## src/rtl/haar_scan_window_generator_if.sv

```systemverilog
// Pixel-stream bundle for the scan-window generator.
// Master drives the camera side, slave is the generator.
interface haar_scan_window_generator_if #(
  parameter int DATA_WIDTH = 12,
  parameter int NUM_SCALES = 2,
  parameter int FCNT_WIDTH = 16
);
  logic                           i_valid;
  logic                           i_sof;
  logic [DATA_WIDTH-1:0]          i_pixel;
  logic                           i_hold;
  logic                           o_ready;
  logic                           o_valid;
  logic [DATA_WIDTH-1:0]          o_pixel;
  logic [DATA_WIDTH-1:0]          o_ori_x;
  logic [DATA_WIDTH-1:0]          o_ori_y;
  logic                           o_frame_start;
  logic                           o_frame_end;
  logic [NUM_SCALES-1:0]          o_scale_valid;
  logic [NUM_SCALES*DATA_WIDTH-1:0] o_scale_x;
  logic [NUM_SCALES*DATA_WIDTH-1:0] o_scale_y;
  logic [NUM_SCALES-1:0]          o_window_valid;
  logic                           o_resync;
  logic                           o_drop;
  logic [FCNT_WIDTH-1:0]          o_frame_count;

  modport master (
    output i_valid, i_sof, i_pixel, i_hold,
    input  o_ready, o_valid, o_pixel, o_ori_x, o_ori_y,
    input  o_frame_start, o_frame_end, o_scale_valid,
    input  o_scale_x, o_scale_y, o_window_valid,
    input  o_resync, o_drop, o_frame_count
  );

  modport slave (
    input  i_valid, i_sof, i_pixel, i_hold,
    output o_ready, o_valid, o_pixel, o_ori_x, o_ori_y,
    output o_frame_start, o_frame_end, o_scale_valid,
    output o_scale_x, o_scale_y, o_window_valid,
    output o_resync, o_drop, o_frame_count
  );
endinterface

```

## src/rtl/haar_scan_window_generator.sv

```systemverilog
// Pixel (x,y) tracker with SOF resync, power-of-2 scale
// decimation and per-scale detection-window strobes.
module haar_scan_window_generator #(
  parameter int DATA_WIDTH   = 12,
  parameter int FRAME_WIDTH  = 320,
  parameter int FRAME_HEIGHT = 240,
  parameter int WINDOW_SIZE  = 24,
  parameter int NUM_SCALES   = 2,
  parameter int STRIDE_LOG2  = 0,
  parameter int FCNT_WIDTH   = 16
) (
  input  logic clk_os,
  input  logic reset_fpga,
  haar_scan_window_generator_if.slave bus
);
  localparam int DW = DATA_WIDTH;
  localparam int SW = NUM_SCALES * DATA_WIDTH;
  localparam logic [DW-1:0] XMAX  = DW'(FRAME_WIDTH - 1);
  localparam logic [DW-1:0] YMAX  = DW'(FRAME_HEIGHT - 1);
  localparam logic [DW-1:0] WLIM  = DW'(WINDOW_SIZE - 1);
  localparam logic [DW-1:0] SMASK = DW'((2 ** STRIDE_LOG2) - 1);

  if (FRAME_WIDTH >= 2 ** DATA_WIDTH ||
      FRAME_HEIGHT >= 2 ** DATA_WIDTH ||
      NUM_SCALES < 1) begin : g_bad_params
    $error("haar_scan_window_generator: bad parameters");
  end

  logic                  accept;
  logic [DW-1:0]         px, py;
  logic                  last_x, last_y;
  logic [NUM_SCALES-1:0] kept, win;
  logic [SW-1:0]         sxp, syp;

  logic [DW-1:0]         x_q, x_d, y_q, y_d;
  logic                  valid_q, valid_d;
  logic [DW-1:0]         pixel_q, pixel_d;
  logic [DW-1:0]         ori_x_q, ori_x_d, ori_y_q, ori_y_d;
  logic                  fs_q, fs_d, fe_q, fe_d;
  logic [NUM_SCALES-1:0] sv_q, sv_d, win_q, win_d;
  logic [SW-1:0]         sx_q, sx_d, sy_q, sy_d;
  logic                  resync_q, resync_d;
  logic                  drop_q, drop_d;
  logic [FCNT_WIDTH-1:0] fcnt_q, fcnt_d;

  // Coordinate the accepted pixel is reported at (SOF forces origin)
  assign accept = bus.i_valid & ~bus.i_hold;
  assign px     = bus.i_sof ? '0 : x_q;
  assign py     = bus.i_sof ? '0 : y_q;
  assign last_x = (px == XMAX);
  assign last_y = (py == YMAX);

  for (genvar s = 0; s < NUM_SCALES; s++) begin : g_scale
    localparam logic [DW-1:0] KMASK = DW'((2 ** s) - 1);
    logic [DW-1:0] sx, sy;
    assign sx = px >> s;
    assign sy = py >> s;
    assign kept[s] = ((px & KMASK) == '0) && ((py & KMASK) == '0);
    assign win[s] = kept[s] && (sx >= WLIM) && (sy >= WLIM) &&
                    (((sx - WLIM) & SMASK) == '0) &&
                    (((sy - WLIM) & SMASK) == '0);
    assign sxp[s*DW +: DW] = sx;
    assign syp[s*DW +: DW] = sy;
  end

  always_comb begin
    x_d      = x_q;
    y_d      = y_q;
    valid_d  = 1'b0;
    pixel_d  = pixel_q;
    ori_x_d  = ori_x_q;
    ori_y_d  = ori_y_q;
    fs_d     = 1'b0;
    fe_d     = 1'b0;
    sv_d     = '0;
    win_d    = '0;
    sx_d     = sx_q;
    sy_d     = sy_q;
    resync_d = 1'b0;
    drop_d   = drop_q | (bus.i_valid & bus.i_hold);
    fcnt_d   = fcnt_q;
    if (accept) begin
      x_d      = last_x ? '0 : px + 1'b1;
      y_d      = last_x ? (last_y ? '0 : py + 1'b1) : py;
      valid_d  = 1'b1;
      pixel_d  = bus.i_pixel;
      ori_x_d  = px;
      ori_y_d  = py;
      fs_d     = (px == '0) && (py == '0);
      fe_d     = last_x && last_y;
      sv_d     = kept;
      win_d    = win;
      sx_d     = sxp;
      sy_d     = syp;
      resync_d = bus.i_sof && ((x_q != '0) || (y_q != '0));
      if (last_x && last_y) fcnt_d = fcnt_q + 1'b1;
    end
  end

  always_ff @(posedge clk_os or posedge reset_fpga) begin
    if (reset_fpga) begin
      x_q      <= '0;
      y_q      <= '0;
      valid_q  <= 1'b0;
      pixel_q  <= '0;
      ori_x_q  <= '0;
      ori_y_q  <= '0;
      fs_q     <= 1'b0;
      fe_q     <= 1'b0;
      sv_q     <= '0;
      win_q    <= '0;
      sx_q     <= '0;
      sy_q     <= '0;
      resync_q <= 1'b0;
      drop_q   <= 1'b0;
      fcnt_q   <= '0;
    end else begin
      x_q      <= x_d;
      y_q      <= y_d;
      valid_q  <= valid_d;
      pixel_q  <= pixel_d;
      ori_x_q  <= ori_x_d;
      ori_y_q  <= ori_y_d;
      fs_q     <= fs_d;
      fe_q     <= fe_d;
      sv_q     <= sv_d;
      win_q    <= win_d;
      sx_q     <= sx_d;
      sy_q     <= sy_d;
      resync_q <= resync_d;
      drop_q   <= drop_d;
      fcnt_q   <= fcnt_d;
    end
  end

  assign bus.o_ready        = ~bus.i_hold;
  assign bus.o_valid        = valid_q;
  assign bus.o_pixel        = pixel_q;
  assign bus.o_ori_x        = ori_x_q;
  assign bus.o_ori_y        = ori_y_q;
  assign bus.o_frame_start  = fs_q;
  assign bus.o_frame_end    = fe_q;
  assign bus.o_scale_valid  = sv_q;
  assign bus.o_scale_x      = sx_q;
  assign bus.o_scale_y      = sy_q;
  assign bus.o_window_valid = win_q;
  assign bus.o_resync       = resync_q;
  assign bus.o_drop         = drop_q;
  assign bus.o_frame_count  = fcnt_q;
endmodule

```

## src/flat_wrapper.sv

```systemverilog
// flat-port wrapper written by rule: the top's interface ports become plain ports
module haar_scan_window_generator_flat 
#(
  parameter int DATA_WIDTH   = 12,
  parameter int FRAME_WIDTH  = 320,
  parameter int FRAME_HEIGHT = 240,
  parameter int WINDOW_SIZE  = 24,
  parameter int NUM_SCALES   = 2,
  parameter int STRIDE_LOG2  = 0,
  parameter int FCNT_WIDTH   = 16
)
  (clk_os, reset_fpga, bus_i_valid, bus_i_sof, bus_i_pixel, bus_i_hold, bus_o_ready, bus_o_valid, bus_o_pixel, bus_o_ori_x, bus_o_ori_y, bus_o_frame_start, bus_o_frame_end, bus_o_scale_valid, bus_o_scale_x, bus_o_scale_y, bus_o_window_valid, bus_o_resync, bus_o_drop, bus_o_frame_count);
  haar_scan_window_generator_if #(.DATA_WIDTH(DATA_WIDTH), .NUM_SCALES(NUM_SCALES), .FCNT_WIDTH(FCNT_WIDTH)) bus_i ();
  input  logic clk_os;
  input  logic reset_fpga;
  input wire logic [$bits(bus_i.i_valid)-1:0] bus_i_valid;
  input wire logic [$bits(bus_i.i_sof)-1:0] bus_i_sof;
  input wire logic [$bits(bus_i.i_pixel)-1:0] bus_i_pixel;
  input wire logic [$bits(bus_i.i_hold)-1:0] bus_i_hold;
  output wire logic [$bits(bus_i.o_ready)-1:0] bus_o_ready;
  output wire logic [$bits(bus_i.o_valid)-1:0] bus_o_valid;
  output wire logic [$bits(bus_i.o_pixel)-1:0] bus_o_pixel;
  output wire logic [$bits(bus_i.o_ori_x)-1:0] bus_o_ori_x;
  output wire logic [$bits(bus_i.o_ori_y)-1:0] bus_o_ori_y;
  output wire logic [$bits(bus_i.o_frame_start)-1:0] bus_o_frame_start;
  output wire logic [$bits(bus_i.o_frame_end)-1:0] bus_o_frame_end;
  output wire logic [$bits(bus_i.o_scale_valid)-1:0] bus_o_scale_valid;
  output wire logic [$bits(bus_i.o_scale_x)-1:0] bus_o_scale_x;
  output wire logic [$bits(bus_i.o_scale_y)-1:0] bus_o_scale_y;
  output wire logic [$bits(bus_i.o_window_valid)-1:0] bus_o_window_valid;
  output wire logic [$bits(bus_i.o_resync)-1:0] bus_o_resync;
  output wire logic [$bits(bus_i.o_drop)-1:0] bus_o_drop;
  output wire logic [$bits(bus_i.o_frame_count)-1:0] bus_o_frame_count;
  assign bus_i.i_valid = bus_i_valid;
  assign bus_i.i_sof = bus_i_sof;
  assign bus_i.i_pixel = bus_i_pixel;
  assign bus_i.i_hold = bus_i_hold;
  assign bus_o_ready = bus_i.o_ready;
  assign bus_o_valid = bus_i.o_valid;
  assign bus_o_pixel = bus_i.o_pixel;
  assign bus_o_ori_x = bus_i.o_ori_x;
  assign bus_o_ori_y = bus_i.o_ori_y;
  assign bus_o_frame_start = bus_i.o_frame_start;
  assign bus_o_frame_end = bus_i.o_frame_end;
  assign bus_o_scale_valid = bus_i.o_scale_valid;
  assign bus_o_scale_x = bus_i.o_scale_x;
  assign bus_o_scale_y = bus_i.o_scale_y;
  assign bus_o_window_valid = bus_i.o_window_valid;
  assign bus_o_resync = bus_i.o_resync;
  assign bus_o_drop = bus_i.o_drop;
  assign bus_o_frame_count = bus_i.o_frame_count;
  haar_scan_window_generator #(.DATA_WIDTH(DATA_WIDTH), .FRAME_WIDTH(FRAME_WIDTH), .FRAME_HEIGHT(FRAME_HEIGHT), .WINDOW_SIZE(WINDOW_SIZE), .NUM_SCALES(NUM_SCALES), .STRIDE_LOG2(STRIDE_LOG2), .FCNT_WIDTH(FCNT_WIDTH)) u_core (.clk_os(clk_os), .reset_fpga(reset_fpga), .bus(bus_i));
endmodule
```

## config.mk

```make
export PLATFORM = asap7
export DESIGN_NAME = haar_scan_window_generator_flat
export DESIGN_NICKNAME = d
export VERILOG_FILES = /design/src/rtl/haar_scan_window_generator_if.sv /design/src/rtl/haar_scan_window_generator.sv /design/src/flat_wrapper.sv
export SDC_FILE = /design/constraint.sdc
export NUM_CORES = 1
export LEC_CHECK = 0
export ABC_CLOCK_PERIOD_IN_PS = 400
export BUFFER_PORTS_ARGS = -buffer_cell BUFx4_ASAP7_75t_R
export CAP_MARGIN = 25
export CELL_PAD_IN_SITES_DETAIL_PLACEMENT = 1
export CELL_PAD_IN_SITES_GLOBAL_PLACEMENT = 1
export CORE_ASPECT_RATIO = 0.75
export CORE_UTILIZATION = 30
export CORNER = BC
export DETAILED_ROUTE_END_ITERATION = 8
export PLACE_DENSITY = 0.69
export SYNTH_ARGS = -nofsm -noshare
export SYNTH_HDL_FRONTEND = slang
export SYNTH_SLANG_ARGS = --single-unit
```

## constraint.sdc

```tcl
# times in ps, capacitances in fF
create_clock -name clk_os -period 400 [get_ports clk_os]
set_input_delay 40 -clock clk_os [delete_from_list [all_inputs] [get_ports clk_os]]
set_output_delay 40 -clock clk_os [all_outputs]
set_load 5 [all_outputs]
```

## asap7_excerpts/config.mk

```make
# From asap7/config.mk (excerpt)
# The design's config.mk overrides what is set with ?=.
export DONT_USE_CELLS          = *x1p*_ASAP7* *xp*_ASAP7*
export DONT_USE_CELLS          += SDF* ICG*
export MIN_ROUTING_LAYER       ?= M2
export MIN_CLK_ROUTING_LAYER   ?= M4
export MAX_ROUTING_LAYER       ?= M7
```

## asap7_excerpts/tech.lef

```lef
# From asap7/lef/asap7_tech_1x_201209.lef (excerpt)
LAYER M1
  TYPE ROUTING ;
  DIRECTION VERTICAL ;
  PITCH 0.036 ;
  WIDTH 0.018 ;
END M1
LAYER M2
  TYPE ROUTING ;
  DIRECTION HORIZONTAL ;
  WIDTH 0.018 ;
  PITCH 0.045 0.036 ;
END M2
LAYER M3
  TYPE ROUTING ;
  DIRECTION VERTICAL ;
  PITCH 0.036 ;
  WIDTH 0.018 ;
END M3
LAYER M4
  TYPE ROUTING ;
  DIRECTION HORIZONTAL ;
  PITCH 0.048 ;
  WIDTH 0.024 ;
END M4
LAYER M5
  TYPE ROUTING ;
  DIRECTION VERTICAL ;
  PITCH 0.048 ;
  WIDTH 0.024 ;
END M5
LAYER M6
  TYPE ROUTING ;
  DIRECTION HORIZONTAL ;
  PITCH 0.064 ;
  WIDTH 0.032 ;
END M6
LAYER M7
  TYPE ROUTING ;
  DIRECTION VERTICAL ;
  PITCH 0.064 ;
  WIDTH 0.032 ;
  TYPE ROUTING ;
  DIRECTION VERTICAL ;
END M7
# From asap7/lef/asap7sc7p5t_28_R_1x_220121a.lef (excerpt)
SITE asap7sc7p5t
  CLASS CORE ;
  SIZE 0.054 BY 0.270 ;
END asap7sc7p5t
```

## asap7_excerpts/setRC.tcl

```tcl
# From asap7/setRC.tcl (excerpt)
# kohm/um and fF/um, for estimates until the routed wires are extracted.
set_layer_rc -layer M2 -resistance 4.62311E-02 -capacitance 1.84542E-01
set_layer_rc -layer M3 -resistance 3.63251E-02 -capacitance 1.53955E-01
set_layer_rc -layer M4 -resistance 2.03083E-02 -capacitance 1.89434E-01
set_layer_rc -layer M5 -resistance 1.93005E-02 -capacitance 1.71593E-01
set_layer_rc -layer M6 -resistance 1.18619E-02 -capacitance 1.76146E-01
set_layer_rc -layer M7 -resistance 1.25311E-02 -capacitance 1.47030E-01
set_wire_rc -signal -resistance 3.23151E-02 -capacitance 1.73323E-01
set_wire_rc -clock -resistance 5.13971E-02 -capacitance 1.44549E-01
```

## asap7_excerpts/cells.lib

```liberty
/* Parts of the Liberty data used for synthesis and timing (excerpt, values as in the source). It
   holds, for a selection of cell families, the type with the most total area after synthesis of the
   first run. Some cells of the worst setup path after synthesis of the first run are included. Some
   of that path's arcs have their delay table, in full. Units and nominal conditions, the same in
   each file, are given once. Everything else is left out. */
/* asap7/lib/NLDM/asap7sc7p5t_INVBUF_RVT_FF_nldm_220122.lib.gz */
library (asap7sc7p5t_INVBUF_RVT_FF_nldm_211120) {
  delay_model : table_lookup;
  capacitive_load_unit (1,ff);
  leakage_power_unit : "1pW";
  time_unit : "1ps";
  voltage_unit : "1V";
  nom_temperature : 0;
  nom_voltage : 0.77;
  operating_conditions (PVT_0P77V_0C) {
    process : 1;
    temperature : 0;
    voltage : 0.77;
  }
  cell (BUFx2_ASAP7_75t_R) {
    area : 0.0729;
    leakage_power () {
      value : 86.9786;
    }
    pin (Y) {
      direction : output;
      function : "A";
      max_capacitance : 92.16;
    }
    pin (A) {
      direction : input;
      capacitance : 0.577042;
    }
  }
  cell (INVx1_ASAP7_75t_R) {
    area : 0.04374;
    leakage_power () {
      value : 32.6162;
    }
    pin (Y) {
      direction : output;
      function : "!A";
      max_capacitance : 46.08;
    }
    pin (A) {
      direction : input;
      capacitance : 0.683716;
    }
  }
}
/* asap7/lib/NLDM/asap7sc7p5t_OA_RVT_FF_nldm_211120.lib.gz */
library (asap7sc7p5t_OA_RVT_FF_nldm_211120) {
  cell (OAI21x1_ASAP7_75t_R) {
    area : 0.11664;
    leakage_power () {
      value : 91.5746;
    }
    pin (Y) {
      direction : output;
      function : "(!A1 * !A2) + (!B)";
      max_capacitance : 46.08;
    }
    pin (A1) {
      direction : input;
      capacitance : 1.23921;
    }
    pin (A2) {
      direction : input;
      capacitance : 1.07892;
    }
    pin (B) {
      direction : input;
      capacitance : 1.37889;
    }
  }
}
/* asap7/lib/NLDM/asap7sc7p5t_SIMPLE_RVT_FF_nldm_211120.lib.gz */
library (asap7sc7p5t_SIMPLE_RVT_FF_nldm_250407) {
  lu_table_template (delay_template_7x7) {
    variable_1 : input_net_transition;
    variable_2 : total_output_net_capacitance;
  }
  cell (OR3x1_ASAP7_75t_R) {
    area : 0.08748;
    cell_leakage_power : 72.8067;
    leakage_power () {
      value : 72.8067;
    }
    pin (Y) {
      direction : output;
      function : "(A) + (B) + (C)";
      max_capacitance : 46.08;
    }
    pin (A) {
      direction : input;
      capacitance : 0.653695;
    }
    pin (B) {
      direction : input;
      capacitance : 0.613187;
    }
    pin (C) {
      direction : input;
      capacitance : 0.646268;
    }
  }
  cell (OR5x1_ASAP7_75t_R) {
    area : 0.11664;
    pin (Y) {
      direction : output;
      function : "(A) + (B) + (C) + (D) + (E)";
      max_capacitance : 46.08;
      timing () {
        related_pin : "D";
        timing_sense : positive_unate;
        timing_type : combinational;
        cell_fall (delay_template_7x7) {
          index_1 ("5, 10, 20, 40, 80, 160, 320");
          index_2 ("0.72, 1.44, 2.88, 5.76, 11.52, 23.04, 46.08");
          values ( \
            "31.0154, 34.1902, 39.3472, 47.8413, 62.5728, 89.858, 143.277", \
            "31.9488, 35.1254, 40.2692, 48.7728, 63.4906, 90.7866, 144.206", \
            "33.6021, 36.7786, 41.9195, 50.4247, 65.15, 92.4509, 145.871", \
            "36.3921, 39.5975, 44.7668, 53.2798, 68.0244, 95.3381, 148.739", \
            "40.2084, 43.5131, 48.8743, 57.6098, 72.5667, 99.9795, 153.383", \
            "46.3699, 49.8347, 55.3851, 64.3203, 79.5006, 107.21, 160.851", \
            "57.3596, 61.1592, 67.1435, 76.5934, 92.1576, 120.086, 173.673" \
          );
        }
      }
    }
    pin (A) {
      direction : input;
      capacitance : 0.56734;
    }
    pin (B) {
      direction : input;
      capacitance : 0.522478;
    }
    pin (C) {
      direction : input;
      capacitance : 0.520474;
    }
    pin (D) {
      direction : input;
      capacitance : 0.52088;
    }
    pin (E) {
      direction : input;
      capacitance : 0.561649;
    }
  }
  cell (XNOR2x2_ASAP7_75t_R) {
    area : 0.16038;
    pin (Y) {
      direction : output;
      function : "(A * B) + (!A * !B)";
      max_capacitance : 92.16;
      timing () {
        related_pin : "B";
        timing_sense : non_unate;
        timing_type : combinational;
        cell_rise (delay_template_7x7) {
          index_1 ("5, 10, 20, 40, 80, 160, 320");
          index_2 ("1.44, 2.88, 5.76, 11.52, 23.04, 46.08, 92.16");
          values ( \
            "20.2804, 22.5535, 26.6155, 34.3538, 49.5949, 79.9903, 140.713", \
            "21.748, 24.0141, 28.081, 35.8203, 51.0566, 81.4498, 142.173", \
            "24.3823, 26.647, 30.717, 38.4573, 53.7024, 84.1071, 144.818", \
            "27.984, 30.251, 34.3231, 42.0639, 57.2969, 87.6904, 148.423", \
            "33.1852, 35.4639, 39.5367, 47.2814, 62.5536, 92.9038, 153.617", \
            "40.6356, 42.9341, 47.0218, 54.7773, 70.0252, 100.459, 161.107", \
            "51.6216, 53.9281, 58.0407, 65.8239, 81.1063, 111.496, 172.279" \
          );
        }
      }
    }
    pin (A) {
      direction : input;
      capacitance : 1.08224;
    }
    pin (B) {
      direction : input;
      capacitance : 1.01434;
    }
  }
}
/* asap7/lib/NLDM/asap7sc7p5t_SEQ_RVT_FF_nldm_220123.lib */
library (asap7sc7p5t_SEQ_RVT_FF_nldm_220123) {
  cell (DFFASRHQNx1_ASAP7_75t_R) {
    area : 0.37908;
    leakage_power () {
      value : 190.671;
    }
    pin (QN) {
      direction : output;
      function : "IQN";
      max_capacitance : 46.08;
    }
    pin (CLK) {
      direction : input;
      capacitance : 0.503152;
    }
    pin (D) {
      direction : input;
      capacitance : 0.623429;
    }
    pin (RESETN) {
      direction : input;
      capacitance : 0.802909;
    }
    pin (SETN) {
      direction : input;
      capacitance : 1.16446;
    }
    ff (IQN,IQNN) {
      clear : "!SETN";
      clocked_on : "CLK";
      next_state : "!D";
      preset : "!RESETN";
    }
  }
}
```

Use of the excerpt's cells after synthesis of the first run
cells by type
  library cell                   count  area (um2)
  DFFASRHQNx1                    84     31.843
  BUFx2                          78     5.686
  OR3x1                          47     4.112
  OAI21x1                        31     3.616
  INVx1                          76     3.324
  XNOR2x2                        12     1.925
  OR5x1                          13     1.516
  types not in the excerpt (25)  162    16.796
  total                          503    68.818

Worst setup path after synthesis of the first run, arc by arc
Ideal clock, no wire load.

launch
  path kind = register to register
  clock arrival at the launching flip-flop = 0.0 ps

arc by arc
  library cell  arc        edges         slew at the input (ps)  output load (fF)  arc delay (ps)  arrival at the output (ps)
  DFFASRHQNx1   CLK -> QN  rise -> fall  0.0                     1.33              38.3            38.3
  BUFx6f        A -> Y     fall -> fall  18.3                    6.58              18.0            56.3
  OR4x1         B -> Y     fall -> fall  9.3                     3.42              33.6            89.9
  OR3x1         B -> Y     fall -> fall  23.6                    0.63              22.8            112.7
  OR4x1         D -> Y     fall -> fall  8.3                     1.33              28.4            141.1
  BUFx6f        A -> Y     fall -> fall  13.1                    7.78              16.9            158.0
  OR5x1         D -> Y     fall -> fall  10.1                    0.92              32.8            190.9
  XNOR2x2       B -> Y     fall -> rise  12.6                    0.62              21.1            212.0

end of the path
  data arrival time = 212.0 ps
  required time = 385.3 ps
  slack = 173.3 ps

==> results.json, run 1 <==
{
  "status": "completed",
  "first_global_vias": 4772,
  "start_util": 0.304,
  "wl_m4_um": 163,
  "drv_slew": 0,
  "combPwrFrac": 0.291,
  "switching_power_mw": 0.248,
  "synthDistinctLibCells": 32,
  "drt-wirelength-per-cell_um": 2.05,
  "dieArea_sq_um": 295,
  "cts_resized": 0,
  "vdd_drop_max_mv": 2.02,
  "yosysTopAreaCellShare": 0.463,
  "rsz0062_at_grt": "no",
  "grt_overflow": 0,
  "yosysWarnings": 1,
  "cts_tree": "done",
  "ant_nets": 0,
  "finClkSkew_ps": 3.56,
  "use_m4": 0.0362,
  "first_pass_iters": 3,
  "gp_congestion": 0.544,
  "worst_slew_pin_slew_ps": 140,
  "hold_buffers": 0,
  "report.final.hold_viol_count": 0,
  "synth_area_leaders": "DFFASRHQNx1 (46%), BUFx2 (8.3%), OR3x1 (6.0%), OAI21x1 (5.3%), INVx1 (4.8%)",
  "startpoint_type": "flip-flop",
  "grt_pass1_wl_um": 2450,
  "grt_max_degree": 49,
  "hp-class": "input pin to flip-flop",
  "fin_nets": 659,
  "yosysTopAreaCell": "DFFASRHQNx1",
  "worst_setup_path_end_kind": "flip-flop",
  "mappedNetlistArea_sq_um": 68.8,
  "multi_input_area_sq_um": 27.0,
  "syn_area_per_cell_sq_um": 0.137,
  "critPathKind": "flip-flop to flip-flop",
  "antenna_cells": 0,
  "fp.dieH_um": 15.1,
  "drv_cap": 0,
  "root_buffer": "BUFx4",
  "path_max_fanout": 19,
  "cts_buffers": 9,
  "seq_area_frac_synth": 0.463,
  "core_area_sq_um": 226,
  "fin_util": 0.369,
  "total_power_mw": 0.655,
  "clkTransAtPathRegs_ps": 19,
  "wl_m3_um": 678,
  "required_ps": 436,
  "ys.flop_type": "DFFASRHQNx1",
  "p_sw_frac": 0.379,
  "cts_buffer_depth": 2,
  "syn-instance-count": 503,
  "clock.fmax_mhz": 3560,
  "cts_setup_buffers": 0,
  "ys_ff_latch": 84,
  "finalSetupViolCount": 0,
  "io_pins": 127,
  "finalWirelength_um": 1530,
  "synth-async-reset-ratio": 1.00,
  "grtUsageTotal": 0.0642,
  "drive_gt1_frac": 0.309,
  "drc_errors": 0,
  "p_leak_nw": 41.6,
  "dp_hpwl_um": 1110,
  "fillCellCount": 1350,
  "viasPerCell": 6.64,
  "top_usage_layer": "M2",
  "synth_common_cells": "DFFASRHQNx1 (84), BUFx2 (78), INVx1 (76)",
  "vias": 4932,
  "m2Wirelength_um": 647,
  "h-tree-depth": 3,
  "grt_use_m2": 0.153,
  "rows": 48,
  "p_clk_frac": 0.309,
  "min_period_over_period": 0.703,
  "regArea_sq_um": 31.8,
  "max_slew_margin": 0.564,
  "die-width_um": 19.5,
  "period_needed_ps": 281,
  "grtUsagem3": 0.115,
  "clk_latency_ps": 50,
  "power.internal_mw": 0.407,
  "power_density_nw_per_um2": 7840,
  "port_buffers": 124,
  "drtIter0Drc": 80,
  "arrival_ps": 317,
  "synth_most_common_cell": "DFFASRHQNx1",
  "power_frac_seq": 0.400,
  "clkSinkCount": 84,
  "fin_setup_tns_ps": 0,
  "syn_to_final_growth_pct": 21.3
}
[cells in the final DEF, fill, tap and decap left out, types with 2 or more instances in the layout]
cell,instances
OR5x1,13
OR4x1,17
AND3x1,12
XNOR2x1,6
TIEHIx1,84
AND4x1,9
INVx3,2
INVx1,75
AOI21x1,4
BUFx3,3
AND5x1,4
NOR2x1,14
OR2x2,9
AO21x1,29
TIELOx1,2
NOR3x1,4
OAI22x1,2
DFFASRHQNx1,84
OR3x1,47
XNOR2x2,12
OAI21x1,31
BUFx4,133
OA21x2,26
BUFx2,2
AND2x2,5
NAND2x1,6
[metal layers]
layer	up-vias	part of all wire
M1	1803	-
M2	2779	0.42
M3	285	0.44
M4	63	0.11
M5	2	0.023
M6	0	0
M7	-	0
[flip-flops by register name (all words and copies together), names as in the netlist, 2 cells and up]
| name | cells |
|---|---|
| u_core.bus.o_frame_count | 16 |
| u_core.bus.o_ori_x | 11 |
| u_core.bus.o_ori_y | 11 |
| u_core.bus.o_pixel | 12 |
| u_core.bus.o_scale_valid | 2 |
| u_core.bus.o_window_valid | 2 |
| u_core.x_q | 12 |
| u_core.y_q | 12 |
[worst paths after layout]
path / from / endpoint / slack (ps) / cells past startpoint
hold reg to reg: u_core.bus.o_ori_y[3]$_DFFE_PP0P_ / u_core.bus.o_ori_y[3]$_DFFE_PP0P_ / 38 / 1
hold / removal: bus_i_hold / u_core.bus.o_drop$_DFF_PP0_ / 8 / 2
max in group asynchronous: reset_fpga / u_core.x_q[0]$_DFFE_PP0P_ / 293 / 3
setup / recovery: u_core.x_q[1]$_DFFE_PP0P_ / u_core.bus.o_frame_count[5]$_DFFE_PP0P_ / 119 / 5
setup reg to reg: u_core.x_q[1]$_DFFE_PP0P_ / u_core.bus.o_frame_count[5]$_DFFE_PP0P_ / 119 / 5
min in group asynchronous: reset_fpga / u_core.bus.o_frame_count[7]$_DFFE_PP0P_ / 16 / 2
[logic make-up after synthesis]
group | share of synthesized area
compound gates | 0.148
xor+xnor | 0.0432
buf+inv | 0.145
flops | 0.463
other cells | 0.00127
simple gates | 0.200
[power by group through the flow]
stage / sequential, mW / clock [mW] / combinational, mW
2_1_floorplan: 0.254 / 0 / 0.166
4_1_cts: 0.262 / 0.206 / 0.192
6_report: 0.262 / 0.203 / 0.190
3_5_place_dp: 0.268 / 0 / 0.191
3_3_place_gp: 0.267 / 0 / 0.189
5_1_grt: 0.264 / 0.215 / 0.199
[area by class of cell]
class	instances	area share
well taps	96	0.0335
multi-input cells	257	0.323
flip-flops and latches	84	0.381
tie cells	86	0.0451
clock buffers	13	0.0176
clock inverters	3	0.00279
inverters	76	0.0400
repair buffers	128	0.156
[stage by stage]
step           instance area [sq um]  std cells  hold WS, ps  setup slack (ps)
5_1_grt                         83.5        743         4.00               113
4_1_cts                         83.5        743         6.54               122
2_1_floorplan                   72.5        587         36.9               173
3_5_place_dp                    81.8        727         38.4               104
6_report                        83.5        743         7.67               119
3_3_place_gp                    81.8        727         38.0               106
[worst max-delay path: stages, from the launching register on]
cell and delay, ps:
DFFASRHQNx1 62, OR3x1 46, OR3x1 28, OR4x1 62
OR5x1 42, XNOR2x2 22
Note: power is estimated with default switching activity, not from simulation.
==> inputs of run 2 (changes only) <==
--- a/config.mk
+++ b/config.mk
@@ -5,7 +5,8 @@
 export SDC_FILE = /design/constraint.sdc
 export NUM_CORES = 1
 export LEC_CHECK = 0
-export ABC_CLOCK_PERIOD_IN_PS = 400
+export ABC_AREA = 1
+export ABC_CLOCK_PERIOD_IN_PS = 240
 export BUFFER_PORTS_ARGS = -buffer_cell BUFx4_ASAP7_75t_R
 export CAP_MARGIN = 25
 export CELL_PAD_IN_SITES_DETAIL_PLACEMENT = 1
@@ -14,7 +15,7 @@
 export CORE_UTILIZATION = 30
 export CORNER = BC
 export DETAILED_ROUTE_END_ITERATION = 8
-export PLACE_DENSITY = 0.69
+export PLACE_DENSITY = 0.71
 export SYNTH_ARGS = -nofsm -noshare
 export SYNTH_HDL_FRONTEND = slang
 export SYNTH_SLANG_ARGS = --single-unit
==> constraint.sdc (replaced) <==
# times in ps, capacitances in fF
create_clock -name clk_os -period 240 [get_ports clk_os]
set_input_delay 24 -clock clk_os [delete_from_list [all_inputs] [get_ports clk_os]]
set_output_delay 24 -clock clk_os [all_outputs]
set_load 5 [all_outputs]
==> results.json, run 2 <==
{
  "status": "completed",
  "cts_buffers": 9,
  "path_max_fanout": 6,
  "p_leak_nw": 50.9,
  "grt_use_m2": 0.163,
  "drc_errors": 0,
  "first_global_vias": 5016,
  "viasPerCell": 6.08,
  "period_needed_ps": 222,
  "grt_max_degree": 38,
  "port_buffers": 124,
  "syn_area_per_cell_sq_um": 0.133,
  "synth_xor_area_frac": 0.0578,
  "critPathMaxStageDelay_ps": 55,
  "seq_area_frac_synth": 0.422,
  "grtUsagem3": 0.121,
  "yosysTopAreaCellShare": 0.422,
  "first_pass_iters": 4,
  "clock.fmax_mhz": 4510,
  "synth_most_common_cell": "INVx1",
  "root_buffer": "BUFx4",
  "cts_buffer_depth": 2,
  "clkSinkCount": 84,
  "io_pins": 127,
  "fin_nets": 769,
  "top_usage_layer": "M2",
  "cts_tree": "done",
  "max_slew_margin": 0.770,
  "vias": 5213,
  "dp_hpwl_um": 1320,
  "synth-async-reset-ratio": 1.00,
  "drv_cap": 0,
  "place_area_sq_um": 91.0,
  "yosysTopAreaCell": "DFFASRHQNx1",
  "mappedNetlistArea_sq_um": 75.4,
  "synth_common_cells": "INVx1 (105), DFFASRHQNx1 (84), BUFx2 (60)",
  "mostFrequentLayoutCells": "BUFx4 (133), INVx1 (104), DFFASRHQNx1 (84), TIEHIx1 (84), NOR2x1 (53)",
  "min_period_over_period": 0.924,
  "syn-instance-count": 569,
  "cts_setup_buffers": 0,
  "finalSetupViolCount": 0,
  "finClkSkew_ps": 4.04,
  "start_util": 0.306,
  "dieArea_sq_um": 319,
  "synthSimpleGateAreaFrac": 0.252,
  "synth_comb_area_leader": "simple AND/OR/NAND/NOR gates",
  "report.final.hold_viol_count": 0,
  "ant_nets": 0,
  "vdd_drop_max_mv": 3.07,
  "final_common_cell": "BUFx4",
  "clk_latency_ps": 50,
  "critPathKind": "flip-flop to flip-flop",
  "rsz0062_at_grt": "no",
  "synth_area_leaders": "DFFASRHQNx1 (42%), NOR2x1 (6.1%), INVx1 (6.1%), NAND2x1 (5.9%), BUFx2 (5.8%)",
  "h-tree-depth": 3,
  "synth_compound_area_frac": 0.131,
  "slowest_stage": "DFFASRHQNx1",
  "yosysWarnings": 1,
  "grt_pass1_wl_um": 2670,
  "core_area_sq_um": 246,
  "grt_overflow": 0,
  "use_m4": 0.0248,
  "path_cells": "INVx1 -> NAND2x2 -> NOR2x2 -> NAND2x2 -> NOR2x2 -> AND3x1 -> NAND2x1 -> XOR2x2",
  "fin_area_sq_um": 94.3,
  "ys.flop_type": "DFFASRHQNx1",
  "synth_fa_ha_area_frac": 0,
  "die-width_um": 20.3,
  "startpoint_type": "flip-flop",
  "drtIter0Drc": 113,
  "drive_gt1_frac": 0.324,
  "drt-wirelength-per-cell_um": 1.99,
  "grtUsageTotal": 0.0662,
  "worst_setup_path_end_kind": "flip-flop",
  "fin_setup_tns_ps": 0,
  "finalWirelength_um": 1710,
  "ys_ff_latch": 84,
  "rows": 50,
  "required_ps": 277,
  "antenna_cells": 0,
  "clkTransAtPathRegs_ps": 22,
  "worst_slew_pin_slew_ps": 73.5,
  "fp.dieH_um": 15.7,
  "gp_congestion": 0.588,
  "drv_slew": 0,
  "power_density_nw_per_um2": 10300,
  "hp-class": "input pin to flip-flop",
  "arrival_ps": 258,
  "largest_register_ffs": 16,
  "synthDistinctLibCells": 36,
  "syn_to_final_growth_pct": 25.0
}
[run 2: cell types whose count changed in the layout (fill, tap and decap cells not counted), moves of 12 or more]
cell / change
AND2x2: +15
AND3x1: +16
OR5x1: -12
NOR2x1: +39
OA21x2: -19
INVx1: +29
BUFx2: +15
OR3x1: -47
NAND2x1: +45
OR4x1: -15
AO22x1: +13
OAI21x1: -13
XOR2x2: +23
[run 2: where the power goes]
group,internal [mW],total (mW),switching [mW],leakage [nW]
clock,0.139,0.346,0.207,1.34
sequential,0.362,0.374,0.0119,8.89
combinational,0.0994,0.255,0.156,40.6
total,0.601,0.975,0.374,50.9
[run 2: per-layer routing]
| metal | share of wire | wire length [um] |
|---|---|---|
| M6 | 0 | 0 |
| M5 | 0.033 | 56 |
| M2 | 0.44 | 755 |
| M4 | 0.087 | 148 |
| M3 | 0.44 | 746 |
| M7 | 0 | 0 |
[run 2: cells by family (layout without fill, tap and decap cells)]
| family | count (synthesis) | after routing |
|---|---|---|
| simple gates | 188 | 188 |
| buf+inv | 178 | 282 |
| compound gates | 90 | 90 |
| flops | 84 | 84 |
| xor+xnor | 27 | 27 |
| other cells | 2 | 86 |
[run 2: cell type report]
| cell class | count | area [sq um] |
|---|---|---|
| clock buffer | 11 | 1.22 |
| clock inverter | 5 | 0.904 |
| fill | 1490 | 152 |
| inverter | 111 | 4.96 |
| multi-input combinational | 305 | 33.2 |
| sequential | 84 | 31.8 |
| tap | 100 | 2.92 |
| tie | 86 | 3.76 |
| timing repair buffer | 155 | 15.4 |
[run 2: final timing paths]
kind,startpoint,endpoint,slack (ps),cells past startpoint
hold / removal,bus_i_valid,u_core.y_q[7]$_DFFE_PP0P_,6,3
hold reg to reg,u_core.bus.o_frame_count[8]$_DFFE_PP0P_,u_core.bus.o_frame_count[8]$_DFFE_PP0P_,40,1
min in group asynchronous,reset_fpga,u_core.bus.o_frame_count[7]$_DFFE_PP0P_,10,4
max in group asynchronous,reset_fpga,u_core.bus.o_ori_x[7]$_DFFE_PP0P_,169,5
setup / recovery,u_core.x_q[1]$_DFFE_PP0P_,u_core.x_q[9]$_DFFE_PP0P_,18,8
setup reg to reg,u_core.x_q[1]$_DFFE_PP0P_,u_core.x_q[9]$_DFFE_PP0P_,18,8
[run 2: what timing repair did]
item | CTS | global route
setup endpoints to repair | 0 | 0
hold buffers | 16 | 0
hold endpoints to repair | 26 | 0
gates resized for setup | 0 | 0
[run 2: per-stage QoR]
stage | utilization | instances | worst slack, ps | hold slack, ps | total power, mW
2_1_floorplan | - | 653 | 31.8 | 26.3 | 0.567
3_3_place_gp | 0.369 | 825 | 12.3 | 40.0 | 0.634
3_5_place_dp | 0.369 | 825 | 5.62 | 39.7 | 0.635
4_1_cts | 0.383 | 857 | 19.9 | 3.22 | 0.985
5_1_grt | 0.383 | 857 | 11.0 | 4.12 | 1.01
6_report | 0.383 | 857 | 18.2 | 6.10 | 0.975
[run 2: worst max-delay path, delay by kind of cell, from the launching register on]
kind,cells,cell delay (ps)
flops,1,55
simple gates,6,102
buf+inv,1,22
xor+xnor,1,26
==> inputs of run 3 (changes only) <==
--- a/config.mk
+++ b/config.mk
@@ -5,17 +5,15 @@
 export SDC_FILE = /design/constraint.sdc
 export NUM_CORES = 1
 export LEC_CHECK = 0
-export ABC_AREA = 1
 export ABC_CLOCK_PERIOD_IN_PS = 240
 export BUFFER_PORTS_ARGS = -buffer_cell BUFx4_ASAP7_75t_R
 export CAP_MARGIN = 25
 export CELL_PAD_IN_SITES_DETAIL_PLACEMENT = 1
 export CELL_PAD_IN_SITES_GLOBAL_PLACEMENT = 1
-export CORE_ASPECT_RATIO = 0.75
 export CORE_UTILIZATION = 30
 export CORNER = BC
 export DETAILED_ROUTE_END_ITERATION = 8
-export PLACE_DENSITY = 0.71
+export PLACE_DENSITY = 0.72
 export SYNTH_ARGS = -nofsm -noshare
 export SYNTH_HDL_FRONTEND = slang
 export SYNTH_SLANG_ARGS = --single-unit
==> results.json, run 3 (synthesis results as in run 1) <==
{
  "drtIter0Drc": 133,
  "startpoint_type": "flip-flop",
  "cts_buffer_depth": 2,
  "finalSetupViolCount": 0,
  "start_util": 0.308,
  "report.final.hold_viol_count": 0,
  "antenna_cells": 0,
  "mostFrequentLayoutCells": "BUFx4 (133), DFFASRHQNx1 (84), TIEHIx1 (84)",
  "cts_tree": "done",
  "min-delay-start": "bus_i_pixel[0]",
  "grt_pass1_wl_um": 2600,
  "max_slew_margin": 0.681,
  "grtUsageTotal": 0.0668,
  "fillCellCount": 1391,
  "clkSinkCount": 84,
  "status": "completed",
  "first_global_vias": 5092,
  "root_buffer": "BUFx4",
  "finalWirelength_um": 1590,
  "drt-wirelength-per-cell_um": 1.98,
  "fin_area_sq_um": 88.3,
  "fin_nets": 705,
  "hold_slack_ps": 5.17,
  "arrival_ps": 265,
  "drc_errors": 0,
  "first_pass_iters": 4,
  "viasPerCell": 6.32,
  "required_ps": 275,
  "rows": 55,
  "core_area_sq_um": 224,
  "place_area_sq_um": 85.3,
  "gp_congestion": 0.567,
  "grt_overflow": 0,
  "worst_slew_pin_slew_ps": 102,
  "drv_slew": 0,
  "clock.fmax_mhz": 4350,
  "period_needed_ps": 230,
  "dieArea_sq_um": 294,
  "combPwrFrac": 0.320,
  "p_sw_frac": 0.357,
  "largest_register_ffs": 16,
  "power_frac_seq": 0.352,
  "fin_setup_tns_ps": 0,
  "die-width_um": 17.1,
  "cts_buffers": 9,
  "p_leak_nw": 47.1,
  "clk_latency_ps": 49,
  "grt_max_degree": 72,
  "fp.dieH_um": 17.1,
  "critPathKind": "flip-flop to flip-flop",
  "clkTransAtPathRegs_ps": 19,
  "power_density_nw_per_um2": 13200,
  "switching_power_mw": 0.417,
  "hp-class": "input pin to flip-flop",
  "path_max_fanout": 5,
  "rsz0062_at_grt": "no",
  "syn_to_final_growth_pct": 28.3,
  "dp_hpwl_um": 1190,
  "cts_resized": 0,
  "p_clk_frac": 0.327,
  "drive_gt1_frac": 0.355,
  "finClkSkew_ps": 3.80,
  "io_pins": 127,
  "worst_setup_path_end_kind": "flip-flop",
  "vdd_drop_max_mv": 3.79,
  "startpoint": "u_core.bus.o_frame_count[0]$_DFFE_PP0P_",
  "h-tree-depth": 3,
  "min_period_over_period": 0.959,
  "port_buffers": 124,
  "ant_nets": 0,
  "power.internal_mw": 0.751,
  "fin_util": 0.395,
  "vias": 5074,
  "final_common_cell": "BUFx4",
  "reg2reg_from": "u_core.bus.o_frame_count[0]$_DFFE_PP0P_",
  "drv_cap": 0
}
run 3: cell count changes in the layout (fill, tap and decap cells not counted), sizes merged, moves of 13 or more:
cell	delta
AND2	-15
AND3	-17
AO22	-13
BUF	+22
INV	-36
NAND2	-49
NOR2	-43
OA21	+19
OAI21	+13
OR3	+48
OR4	+15
XNOR2	+16
XOR2	-25
run 3: repair_timing:
action	CTS	global route
hold buffers	14	0
setup buffers	0	0
endpoints found under the hold margin	22	0
run 3: path summary, 6_finish.rpt:
kind,endpoint,slack (ps),cells past startpoint
max in group asynchronous,u_core.bus.o_ori_x[2]$_DFFE_PP0P_,161,4
hold / removal,u_core.bus.o_pixel[0]$_DFFE_PP0P_,5,3
setup / recovery,u_core.bus.o_frame_count[15]$_DFFE_PP0P_,10,5
setup reg to reg,u_core.bus.o_frame_count[15]$_DFFE_PP0P_,10,5
hold reg to reg,u_core.bus.o_ori_y[4]$_DFFE_PP0P_,38,1
min in group asynchronous,u_core.bus.o_frame_end$_DFF_PP0_,10,3
run 3: worst max-delay path, cell delays in order, from the launching register on:
cell,delay (ps)
DFFASRHQNx1,52
OR3x1,33
OR5x1,41
OR4x1,34
OR5x1,35
XNOR2x2,22
run 3: through the flow:
stage               power [mW]  std cells  worst slack, ps
finish                    1.17        803             9.88
CTS                       1.18        803             10.5
global placement         0.788        773             19.1
global route              1.21        803             4.24
floorplan                0.701        587             13.3
detailed placement       0.793        773             14.0
run 3: routing by layer:
metal / track usage / wire length [um] / up-vias
M5: 0.0180 / 48 / 0
M6: 0 / 0 / 0
M1: - / - / 1896
M7: 0 / 0 / -
M3: 0.133 / 770 / 313
M2: 0.145 / 601 / 2793
M4: 0.0313 / 169 / 72
run 3: power groups by stage:
stage / registers, mW / logic, mW / clock network [mW]
after floorplan: 0.424 / 0.277 / 0
after global placement: 0.422 / 0.366 / 0
after detailed placement: 0.423 / 0.370 / 0
after CTS: 0.412 / 0.376 / 0.391
after global routing: 0.414 / 0.391 / 0.404
final: 0.411 / 0.374 / 0.382
run 3: final cells by class:
class	instances	area [sq um]	share of cell area
Clock buffer	14	1.87	0.0211
Clock inverter	2	0.146	0.00165
Inverter	76	3.34	0.0378
Multi-Input combinational cell	257	27.0	0.305
Sequential cell	84	31.8	0.361
Tap cell	110	3.21	0.0363
Tie cell	86	3.76	0.0426
Timing Repair Buffer	174	17.2	0.194
